**config.mk**
```make
export PLATFORM = asap7
export DESIGN_NAME = serial_adder
export DESIGN_NICKNAME = d
export VERILOG_FILES = /design/src/rtl/serial_adder_pkg.sv /design/src/rtl/fa_cell.sv /design/src/rtl/serial_adder.sv
export SDC_FILE = /design/constraint.sdc
export NUM_CORES = 1
export LEC_CHECK = 0
export BUFFER_PORTS_ARGS = -buffer_cell BUFx2_ASAP7_75t_R
export CAP_MARGIN = 30
export CORE_UTILIZATION = 35
export CORNER = TC
export CTS_CLUSTER_SIZE = 14
export DETAILED_ROUTE_END_ITERATION = 7
export PLACE_DENSITY = 0.61
export SYNTH_ARGS = -nofsm -noshare
export SYNTH_HDL_FRONTEND = slang
export SYNTH_SLANG_ARGS = --single-unit
```
**constraint.sdc**
```tcl
# times in ps, capacitances in fF
create_clock -name clk -period 410 [get_ports clk]
set_input_delay 41 -clock clk [delete_from_list [all_inputs] [get_ports clk]]
set_output_delay 41 -clock clk [all_outputs]
set_load 1 [all_outputs]
```
**src/rtl/serial_adder_pkg.sv**
```systemverilog
// Shared definitions for the bit-serial adder: FSM state encoding and default width.
package serial_adder_pkg;

  typedef enum logic [1:0] {
    IDLE = 2'd0,
    RUN  = 2'd1,
    DONE = 2'd2
  } state_t;

  localparam int unsigned DEFAULT_WIDTH = 8;

endpackage

```
**src/rtl/fa_cell.sv**
```systemverilog
// Single-bit full adder used as the serial datapath cell.
module fa_cell (
  input  logic x,
  input  logic y,
  input  logic ci,
  output logic s,
  output logic co
);

  assign s  = x ^ y ^ ci;
  assign co = (x & y) | (ci & (x ^ y));

endmodule

```
**src/rtl/serial_adder.sv**
```systemverilog
// Bit-serial adder: one bit per clock, LSB first, through a single full-adder cell.
module serial_adder
  import serial_adder_pkg::*;
#(
  parameter int unsigned WIDTH = DEFAULT_WIDTH
) (
  input  logic             clk,
  input  logic             rst_n,
  input  logic             start,
  input  logic [WIDTH-1:0] a,
  input  logic [WIDTH-1:0] b,
  input  logic             cin,
  output logic             busy,
  output logic             done,
  output logic [WIDTH-1:0] sum,
  output logic             cout,
  output logic             ovf
);

  localparam int unsigned CW = (WIDTH > 1) ? $clog2(WIDTH) : 1;

  state_t           state_q, state_d;
  logic [CW-1:0]    cnt_q, cnt_d;
  logic [WIDTH-1:0] a_q, a_d;
  logic [WIDTH-1:0] b_q, b_d;
  logic             carry_q, carry_d;
  logic [WIDTH-2:0] sh_q, sh_d;
  logic [WIDTH-1:0] sum_q, sum_d;
  logic             cout_q, cout_d;
  logic             ovf_q, ovf_d;

  logic             fa_s, fa_co;
  logic [WIDTH-1:0] sum_cat;
  logic             last_bit;

  fa_cell u_fa (
    .x  (a_q[cnt_q]),
    .y  (b_q[cnt_q]),
    .ci (carry_q),
    .s  (fa_s),
    .co (fa_co)
  );

  // The shift register holds only the WIDTH-1 bits already produced; the final
  // result is formed with the cell's current output as its MSB.
  assign sum_cat  = {fa_s, sh_q};
  assign last_bit = (cnt_q == CW'(WIDTH - 1));

  always_comb begin
    state_d = state_q;
    cnt_d   = cnt_q;
    a_d     = a_q;
    b_d     = b_q;
    carry_d = carry_q;
    sh_d    = sh_q;
    sum_d   = sum_q;
    cout_d  = cout_q;
    ovf_d   = ovf_q;
    case (state_q)
      IDLE, DONE: begin
        if (start) begin
          a_d     = a;
          b_d     = b;
          carry_d = cin;
          cnt_d   = '0;
          state_d = RUN;
        end else begin
          state_d = IDLE;
        end
      end
      RUN: begin
        sh_d    = sum_cat[WIDTH-1:1];
        carry_d = fa_co;
        if (last_bit) begin
          cnt_d   = '0;
          sum_d   = sum_cat;
          cout_d  = fa_co;
          ovf_d   = carry_q ^ fa_co;
          state_d = DONE;
        end else begin
          cnt_d = cnt_q + CW'(1);
        end
      end
      default: state_d = IDLE;
    endcase
  end

  always_ff @(posedge clk or negedge rst_n) begin
    if (!rst_n) begin
      state_q <= IDLE;
      cnt_q   <= '0;
      a_q     <= '0;
      b_q     <= '0;
      carry_q <= 1'b0;
      sh_q    <= '0;
      sum_q   <= '0;
      cout_q  <= 1'b0;
      ovf_q   <= 1'b0;
    end else begin
      state_q <= state_d;
      cnt_q   <= cnt_d;
      a_q     <= a_d;
      b_q     <= b_d;
      carry_q <= carry_d;
      sh_q    <= sh_d;
      sum_q   <= sum_d;
      cout_q  <= cout_d;
      ovf_q   <= ovf_d;
    end
  end

  assign busy = (state_q == RUN);
  assign done = (state_q == DONE);
  assign sum  = sum_q;
  assign cout = cout_q;
  assign ovf  = ovf_q;

endmodule
```
==> flow_results.org, run 1 <==
** Layout
- Area delta synth->final :: 23.4%
- Final core utilization :: 0.443
- After the flow finishes, the layout carries non-filler instances totaling between 300 and 400.
- Leaving out fill and tap cells, the most frequent cells in the layout are 44 x BUFx2_ASAP7_75t_R, 39 x DFFASRHQNx1_ASAP7_75t_R, 39 x TIEHIx1_ASAP7_75t_R.
- Fraction of final layout cells with drive strength greater than 1 :: 0.302
- 0 antenna diodes ended up in the layout.
- Leaving out fill and tap cells, the most frequent cell in the layout is BUFx2_ASAP7_75t_R.
- Layout net count :: roughly 280

** Placement
- DP HPWL :: ~340 um
- Post-placement cell count :: ~310
- Pre-CTS setup slack :: around 54 ps
- GPL Wtd Cong :: about 0.54
- During placement, the flow inserted port buffers numbering 31.

** Routing
- For this run, design rule violations remaining after detail routing come to 0.
- Total number of vias :: about 1800
- The detail route stage leaves a number of antenna-violating nets equal to 0.
- Drt pass-1 iters :: 2
- Wire length per cell after detailed routing :: 1.44 um
- After the first detailed-routing iteration, the DRC count stood at 61.
- Dividing the detail-routed via count by the number of cells gives around 5.5.
- Total length of routed wires :: ~460 um

** Clocking
- For this design, the sink count on the clock tree is 39.
- TritonCTS buffer count :: 5
- TritonCTS built the clock tree.
- Maximum level of the CTS H-tree :: 2
- Clock insertion delay at the later pin of the skew report :: around 53 ps
- The longest clock path from root to sink contains 2 buffers.
- Clock transition at the registers of the reported paths :: roughly 36 ps
- The tree is rooted in a BUFx2_ASAP7_75t_R.
- # resized after CTS :: 0

** Global route
- Wire length of the first global-routing pass :: ~750 um
- Entering global routing, the biggest net connects 40 pins.
- Vias in the first global route :: between 1500 and 2000
- All-Layer GR Usage :: 0.0488
- After global routing the overflow that remains totals 0.

** Floorplanning
- For this design the top-level I/O count stands at 32.
- For this configuration, the core starts out at a cell density of 0.359.
- Die Width :: about 11 um
- Die area :: ~120 um2
- Area of the core region :: 76.0 um2
- The floorplan has 32 rows.
- Vertical die dimension :: 10.8 um

** Worst hold path
- Min-Delay Path Class :: in2reg
- Hold Path Depth :: 2

** Yosys
- After synthesis, the netlist uses 26 different library cells.
- The synthesized-area fraction occupied by ao, oa, aoi and oai cells is 0.179.
- Dividing the synthesized area by the synthesized cell count gives roughly 0.15 um2.
- Dominant combinational cell family by area after synthesis :: simple AND/OR/NAND/NOR gates
- After synthesis the netlist holds a flip-flop and latch count of 39.
- Of the total synthesized cell area, the portion taken by XOR and XNOR cells is 0.00587.
- Of the synthesized area, sequential elements account for 0.541.
- Adder and majority cell fraction of the synthesized area :: 0.00747
- Instance count of the mapped netlist :: between 150 and 200
- Summing every instance area after synthesis gives 27.3 um2.
- For this run, the number of Yosys warnings is 1.
- Of the total synthesized cell area, the portion taken by AND, OR, NAND and NOR gates is 0.192.

** Timing
- Part of the cycle the worst path needs :: 0.869
- F_max :: around 2800 MHz
- Count of final setup violators :: 0
- Across all setup checks in the final design, the least slack found is roughly 54 ps.
- Setup repair after global routing missed its margin :: no
- The number of pins exceeding their max-slew limit in the final report is 0.
- Layout Skew :: between 5 and 6 ps
- Final-layout setup total negative slack :: 0 ps
- The number of endpoints with negative hold slack in the final report came to 0.
- For the pin with the worst max-slew slack, the measured transition is 169 ps.
- Headroom to the max-slew limit came out at 0.471.
- Min cycle time layout :: ~360 ps

** Critical path
- Data arrives at the worst endpoint at slightly below 400 ps.
- The worst setup path is launched from a flop.
- Worst Path Required :: 448 ps
- The worst setup path is of the reg2reg kind.
- In this run the worst path has a maximum fanout of 7.
- Critical Path End Type :: flop
- Counting cells, the worst reg-to-reg path comes to 8.

** Pwr
- In this run the power density over the cells is between 15000 and 20000 nW/um2.
- Lkg Pwr :: between 20 and 25 nW
- PnR Total Power :: 0.000562 W
- Worst IR Drop VDD :: about 3.2 mV

** Flow run
- Max-capacitance violation count :: 0

** Status
- Result of the run :: finished, final reports clean
state kept, by name, indices dropped and copies added, names as in the netlist:
name and cells:
b_q 8, cout 1, state_q 2, sh_q 7
carry_q 1, ovf 1, cnt_q 3, a_q 8
sum 8
synthesized netlist by cell type:
cell type / n / area (um2)
OA211x2_ASAP7_75t_R: 9 / 1.05
OR2x2_ASAP7_75t_R: 1 / 0.0875
BUFx2_ASAP7_75t_R: 2 / 0.146
INVx1_ASAP7_75t_R: 23 / 1.01
BUFx4f_ASAP7_75t_R: 1 / 0.117
NAND2x1_ASAP7_75t_R: 19 / 1.66
OR3x1_ASAP7_75t_R: 1 / 0.0875
OA21x2_ASAP7_75t_R: 11 / 1.12
NAND2x2_ASAP7_75t_R: 1 / 0.146
XNOR2x2_ASAP7_75t_R: 1 / 0.160
DFFASRHQNx1_ASAP7_75t_R: 39 / 14.8
INVx5_ASAP7_75t_R: 1 / 0.102
AND2x2_ASAP7_75t_R: 4 / 0.350
BUFx6f_ASAP7_75t_R: 2 / 0.292
BUFx3_ASAP7_75t_R: 3 / 0.262
AND3x1_ASAP7_75t_R: 17 / 1.49
AO221x1_ASAP7_75t_R: 1 / 0.146
FAx1_ASAP7_75t_R: 1 / 0.204
OR4x1_ASAP7_75t_R: 2 / 0.204
AO21x1_ASAP7_75t_R: 20 / 1.75
AND4x2_ASAP7_75t_R: 1 / 0.117
AOI21x1_ASAP7_75t_R: 7 / 0.816
TIEHIx1_ASAP7_75t_R: 1 / 0.0437
INVx4_ASAP7_75t_R: 1 / 0.0875
AND2x4_ASAP7_75t_R: 1 / 0.146
NOR2x1_ASAP7_75t_R: 11 / 0.962
per-layer routing:
layer  share of wire  track usage  vias to the layer above  routed length [um]
M7                 0            0                        -                   0
M3              0.45       0.0833                       80                 208
M2              0.42        0.115                      979                 193
M6                 0            0                        0                   0
M5             0.063       0.0299                        0                  29
M1                 -            -                      703                   -
M4             0.067       0.0150                       25                  31
worst max-delay path: stages (launching register included):
cell and delay, ps:
DFFASRHQNx1_ASAP7_75t_R 85, INVx1_ASAP7_75t_R 23, AND2x2_ASAP7_75t_R 27, OA211x2_ASAP7_75t_R 36, OR4x1_ASAP7_75t_R 43, FAx1_ASAP7_75t_R 48, XNOR2x2_ASAP7_75t_R 46, NAND2x1_ASAP7_75t_R 10
OA21x2_ASAP7_75t_R 25
path summary, 6_finish.rpt:
kind                            startpoint  endpoint  slack (ps)
worst min-delay path                   cin   carry_q           9
worst max register to register    cnt_q[0]       ovf          54
worst min register to register     sh_q[0]   sh_q[0]          58
worst max-delay path              cnt_q[0]       ovf          54
min in group asynchronous            rst_n    sum[4]          14
max in group asynchronous            rst_n    b_q[2]         360
logic make-up after synthesis:
logic type,count (synthesis)
xor gates and xnor gates,1
other,1
and+or+nand+nor,58
buffers and inverters,33
AOI/OAI and AO/OA,48
DFF,39
adders and majority gates,1
power by group:
part,total (W),switching (W),internal [W]
clock network,0.0000662,0.0000354,0.0000308
registers,0.000234,0.0000422,0.000192
logic,0.000262,0.000128,0.000134
area by class of cell:
cell class | instances | area, um2
fill | 424 | 42.3
sequential | 39 | 14.8
multi-input combinational | 108 | 10.5
timing repair buffer | 40 | 2.93
tap | 64 | 1.87
tie | 39 | 1.71
inverter | 25 | 1.20
clock buffer | 7 | 0.744
what timing repair did:
action                    CTS  global route
hold buffers                0             8
setup buffers               0             0
hold endpoints to repair    0             8
metrics by stage:
step	area [um2]	hold WS, ps
2_1_floorplan	29.0	19.8
3_3_place_gp	32.4	60.3
3_5_place_dp	32.4	60.8
4_1_cts	33.1	0.952
5_1_grt	33.7	5.43
6_report	33.7	9.28
No activity file was read; power rests on OpenSTA's default activity.
==> run 2: changes to the inputs <==
Settings changed: CTS_BUF_LIST set to BUFx16f_ASAP7_75t_R.
Clock period 410 ps to 420 ps, I/O delays scaled along.
==> run 2 against run 1 <==
Against the previous run: hold slack improved by 14 ps; first-iteration DRC count is 23% lower; count of clock-buffer cells in the layout is 2 lower; highest routed layer unchanged; critical path depth down 1; die area did not move; final area up 1.4%; non-clock buffer count down 8; largest power group unchanged; sequential cell count stayed put; power increased by 9.5%.
==> flow_results.org, run 2 (same netlist as run 1, synthesis figures left out) <==
** Floorplanning
- The die is 10.8 um tall.
- The initial utilization of the core area, before any placement, comes to 0.359.
- The total area inside the core boundary comes to around 76 um2.
- Die area :: approximately 120 um2
- The floorplan step set the die width to ~11 um.
- The floorplan has 32 rows.
- IO Count :: 32

** Routing
- In the detailed route, the total length drawn on M3 is ~200 um.
- After detailed routing, the M4 layer carries ~24 um of wire.
- Avg Vias per Cell :: around 5.5
- Iter 0 DRT Violations :: 47
- Total length of routed wires :: between 400 and 500 um
- The detail route stage leaves a number of antenna-violating nets equal to 0.
- Total number of vias :: 1734
- The first detailed-routing pass ran for 2 iterations.
- DRC violation count after routing :: 0
- Dividing the detail-routed wire length by the instance count gives ~1.4 um.
- After detailed routing, the wire length on M2 is ~210 um.

** Critical path
- Beginning of the worst register-to-register path :: cnt_q[0]
- Crit path cell chain :: INVx1 > AND2x2 > OA211x2 > OR4x1 > FAx1 > NAND2x1 > OA21x2
- The number of buffers and inverters on the critical path is 1.
- The worst setup path is launched from a flop.
- The worst setup path is captured at a flop.
- At the worst endpoint, the required time is between 400 and 500 ps.
- CP delay by family, top :: simple AND/OR/NAND/NOR gates
- Data arrival time of the critical path :: about 380 ps
- In this run the worst path has a maximum fanout of 7.
- Crit-path slowest cell :: FAx1_ASAP7_75t_R
- RR Endpoint :: sum[7]
- R2r worst-path depth :: 7
- By startpoint and endpoint, the worst setup path is classified as reg2reg.
- On the worst path, the slowest cell contributes a delay of approximately 81 ps.
- Across all register-to-register paths, the minimum setup slack is ~62 ps.

** Clocking
- In this run, post-CTS hold repair placed 0 buffers.
- Clock latency on the worst-skew pair, taken at its later pin, is between 40 and 50 ps.
- # resized after CTS :: 0
- Clk sinks :: 39
- Clock-pin slew was measured on the worst setup and hold paths at between 10 and 15 ps.
- Number of setup buffers added after CTS :: 0
- Maximum level of the CTS H-tree :: 2
- TritonCTS built the clock tree.
- Buffers inserted during clock tree synthesis total 5.
- Counting along the longest clock path gives a buffer depth of 2.
- The root buffer cell chosen for the clock tree is BUFx16f_ASAP7_75t_R.

** Layout
- The finished cells cover between 30 and 40 um2.
- Fraction of final layout cells with drive strength greater than 1 :: 0.279
- Filler-free cell count of the finished design :: 315
- For this run, the post-layout net count is 271.
- Area delta synth->final :: 25.1%
- Leaving out fill and tap cells, the most frequent cells in the layout are 39 x DFFASRHQNx1_ASAP7_75t_R, 39 x TIEHIx1_ASAP7_75t_R, 31 x BUFx2_ASAP7_75t_R.
- The number of antenna diodes in the final layout is 0.

** Pwr
- Pwr/cell area :: around 18000 nW/um2
- Summed over all cells, the static leakage comes to 21.7 nW.
- Of the total power, combinational logic draws 0.416.
- Power spent charging and discharging nets :: between 0.0002 and 0.00025 W
- PnR Total Power :: ~0.0006 W
- The internal portion of the total power is roughly 0.00040 W.
- Clk pwr share :: 0.210
- Of the total power, the share spent switching nets is 0.344.
- The share of total power dissipated in sequential elements is 0.374.
- Worst IR Drop VDD :: ~3.4 mV

** Status
- The run finished with clean final reports.

** Placement
- Port Buffers :: 31
- In this run the cell area measured after placement is around 32 um2.
- GPL Wtd Cong :: about 0.52
- Counting tap cells, the placed design contains a total of just over 300 instances.
- The HPWL after detailed placement is around 330 um.

** Timing
- Endpoints failing hold :: 0
- Max Transition Viols Final :: 0
- Setup repair after global routing left no endpoint under its margin.
- Headroom to the max-slew limit :: 0.471
- Dividing the final minimum period by the clock period gives 0.851.
- Final-layout setup total negative slack :: 0 ps
- Count of final setup violators :: 0
- Timing would allow up to ~2800 MHz.
- Slew at the pin closest to its max-slew limit :: around 170 ps
- Min cycle time layout :: roughly 360 ps
- Layout Skew :: 2.82 ps

** Flow run
- Max-capacitance violation count :: 0

** Global route
- For this run, the total global-route usage over all layers was measured as 0.0483.
- The total overflow left after global routing is 0.
- Wire length of the first global-routing pass :: 740 um
- Entering global routing, the biggest net connects 40 pins.
- The via count of the first global-routing pass is 1593.

** Worst hold path
- Min-Delay Path Class :: in2reg
- In this run the most critical hold path is launched from a[1].
- The worst hold path terminates at a_q[1].
- Counting instances, the worst hold path has a depth of 2.
==> run 2: routing by layer <==
layer / part of all wire / vias up / GRT usage
M6: 0 / 0 / 0
M5: 0.062 / 0 / 0.0295
M4: 0.053 / 24 / 0.0147
M3: 0.43 / 65 / 0.0800
M1: - / 688 / -
M2: 0.45 / 957 / 0.117
M7: 0 / - / 0
==> run 2: power groups by stage <==
stage               registers (W)  logic, W  clock network, W
floorplan                0.000225  0.000226                 0
global placement         0.000232  0.000255                 0
detailed placement       0.000233  0.000256                 0
CTS                      0.000231  0.000258          0.000131
global route             0.000234  0.000271          0.000134
finish                   0.000230  0.000256          0.000129
==> run 2: cell type report <==
| cell class | count | area (um2) |
|---|---|---|
| tie | 39 | 1.71 |
| fill | 404 | 41.9 |
| clock buffer | 5 | 1.60 |
| inverter | 25 | 1.20 |
| clock inverter | 3 | 0.190 |
| multi-input combinational | 108 | 10.5 |
| timing repair buffer | 32 | 2.35 |
| sequential | 39 | 14.8 |
| tap | 64 | 1.87 |
==> run 2: how the worst max path moves through the flow <==
stage / from / to / cells past startpoint
after floorplan: cnt_q[0] / ovf / 8
after global placement: cnt_q[0] / sh_q[6] / 7
after detailed placement: cnt_q[0] / sh_q[6] / 7
after CTS: cnt_q[0] / sum[7] / 7
after global routing: cnt_q[0] / sum[7] / 7
final: cnt_q[0] / sum[7] / 7
==> run 2: metrics by stage <==
step / hold WS [ps] / utilization / setup slack [ps]
2_1_floorplan: 20.8 / - / 84.9
3_3_place_gp: 60.3 / 0.426 / 71.4
3_5_place_dp: 60.8 / 0.426 / 64.0
4_1_cts: 22.9 / 0.450 / 62.9
5_1_grt: 22.8 / 0.450 / 50.5
6_report: 23.5 / 0.450 / 62.4
==> run 3: changes to the inputs <==
Settings changed: CTS_BUF_LIST BUFx16f_ASAP7_75t_R to BUFx2_ASAP7_75t_R.
==> run 3 against run 2 <==
Against the previous run: via count rose by 2.6%; highest routed layer unchanged; critical endpoint unchanged; power fell by 13%; combinational power barely moved; sequential cell count did not move; die area did not move; sequential power barely moved; core utilization fell by 0.82 points; fmax fell by 0.95%.
==> flow_results.org, run 3 (same netlist as run 1, synthesis figures left out) <==
** Critical path
- STA classifies the critical path endpoint as a flop.
- Startpoint Class :: flop
- Worst path depth :: 7
- Of all nets on the critical path, the largest fanout is 7.
- Crit-path slowest cell :: DFFASRHQNx1_ASAP7_75t_R
- The number of buffers and inverters on the critical path is 1.
- The worst register-to-register path begins at cnt_q[0].
- The number of cells on the worst reg-to-reg path is 7.
- Worst Path Required :: 456 ps
- Broken down by cell family, the worst path's largest delay share belongs to simple AND/OR/NAND/NOR gates.
- Crit path cell chain :: INVx1 > AND2x2 > OA211x2 > OR4x1 > FAx1 > NAND2x1 > OA21x2
- Critical path's largest stage delay :: around 85 ps
- By startpoint and endpoint, the worst setup path is classified as reg2reg.
- The critical path starts at cnt_q[0].
- Data arrival time of the critical path :: approximately 400 ps

** Layout
- Of the cells placed in the final design, the portion with a size suffix greater than 1 is 0.305.
- Final Instance Area :: between 30 and 40 um2
- Leading cell type in the layout, fill and taps excluded :: BUFx2_ASAP7_75t_R
- Layout net count :: ~280
- Count of antenna diodes in the layout :: 0
- Leading cell types in the layout, fill and taps excluded :: 45 x BUFx2_ASAP7_75t_R, 39 x DFFASRHQNx1_ASAP7_75t_R, 39 x TIEHIx1_ASAP7_75t_R
- The area growth from synthesis to layout is 22.8%.

** Routing
- For this block, wires on M2 add up to around 200 um.
- M4 Routed Length :: about 23 um
- Dividing the detail-routed via count by the number of cells gives ~5.5.
- Drt pass-1 iters :: 3
- Total length of routed wires :: 455 um
- DRC violation count after routing :: 0
- Detailed routing inserted a total of 1779 vias.
- Wire length per cell after detailed routing :: about 1.4 um
- Remaining number of nets flagged by the antenna check after routing :: 0
- The detailed router finished its first iteration with 41 violations.
- Length of routed M3 wiring :: ~200 um

** Timing
- Setup repair after global routing left no endpoint under its margin.
- Setup violations remaining at the end of the flow were counted as 0.
- Of the available clock period, the critical path in the final layout requires 0.860.
- Min cycle time layout :: 361 ps
- At the pin with the least slew margin, the transition time is about 170 ps.
- Max Transition Viols Final :: 0
- Final-layout setup total negative slack :: 0 ps
- The number of endpoints with negative hold slack in the final report came to 0.
- In this run the tightest slew margin relative to its limit is 0.471.
- Timing would allow up to 2770 MHz.
- The clock arrives with 6.89 ps of skew.

** Placement
- Port Buffers :: 31
- Routability-driven placement finished with a final weighted congestion of between 0.5 and 0.6.
- DP HPWL :: roughly 330 um
- In this run the cell area measured after placement is 32.4 um2.

** Pwr
- Worst IR Drop VDD :: roughly 3.3 mV
- PnR Total Power :: 0.000538 W
- Pwr/cell area :: 16000 nW/um2
- Lkg Pwr :: ~20 nW

** Clocking
- In this run the clock root is driven by a BUFx2_ASAP7_75t_R.
- The clock net in this run drives a total of 39 sinks.
- Maximum level of the CTS H-tree :: 2
- The number of clock buffers added by TritonCTS is 5.
- Clock transition at the registers of the reported paths :: 37 ps
- Clock insertion delay at the later pin of the skew report :: 54 ps
- Largest buffer count on any clock path :: 2
- # resized after CTS :: 0
- TritonCTS built the clock tree.

** Global route
- M2 is the most crowded layer.
- Grt M4 use :: 0.0137
- Vias in the first global route :: 1599
- The first global-routing pass estimated between 700 and 800 um of wire.
- Overflow after GRT :: 0
- In the global route stage, M2 resource usage came out at 0.117.
- Across every metal layer, demand over resource in global routing totals 0.0476.
- Fraction of M3 tracks used by global routing :: 0.0797
- Entering global routing, the biggest net connects 40 pins.

** Worst hold path
- In this run the most critical hold path is launched from cin.
- Hold Path Depth :: 2
- Min-Delay Path Class :: in2reg

** Status
- Result of the run :: finished, final reports clean

** Floorplanning
- Area of the core region :: approximately 76 um2
- Initial Utilization :: 0.359
- IO Count :: 32
- Die area :: 117 um2
- From left edge to right edge, the die measures between 10 and 15 um.
- In this run the vertical extent of the chip is 10.8 um.
- Row Count :: 32

** Flow run
- Max-capacitance violation count :: 0
## run 3: layout make-up
| class | instances | area [um2] |
|---|---|---|
| Tap cell | 64 | 1.87 |
| Timing Repair Buffer | 40 | 2.93 |
| Clock inverter | 2 | 0.146 |
| Sequential cell | 39 | 14.8 |
| Clock buffer | 6 | 0.437 |
| Multi-Input combinational cell | 108 | 10.5 |
| Tie cell | 39 | 1.71 |
| Inverter | 25 | 1.20 |
| Fill cell | 417 | 42.5 |
## run 3: routing by layer
layer  part of all wire  vias to the layer above
M5                0.057                        0
M6                    0                        0
M2                 0.45                      991
M1                    -                      704
M4                0.051                       24
M7                    0                        -
M3                 0.44                       60
## run 3: stage by stage
stage	std cells	worst slack (ps)	hold slack, ps	utilization
2_1_floorplan	219	84.9	20.8	-
3_3_place_gp	307	71.4	60.3	0.426
3_5_place_dp	307	64.0	60.8	0.426
4_1_cts	316	59.0	0.0640	0.435
5_1_grt	323	46.3	9.10	0.441
6_report	323	59.0	12.5	0.441
## run 3: final timing paths
| kind | to | slack (ps) |
|---|---|---|
| worst max-delay path | sum[7] | 59 |
| worst min-delay path | carry_q | 12 |
| worst max register to register | sum[7] | 59 |
| worst min register to register | sh_q[0] | 58 |
| max in group asynchronous | carry_q | 368 |
| min in group asynchronous | sum[3] | 13 |
## run 3: what timing repair did
item	4_1_cts	5_1_grt
hold endpoints to repair	1	7
setup endpoints to repair	0	0
setup buffers	0	0
hold buffers	1	7
## run 3: report_power, final
part           internal [W]  switching (W)
sequential         0.000187      0.0000409
clock             0.0000163      0.0000361
combinational      0.000131       0.000127
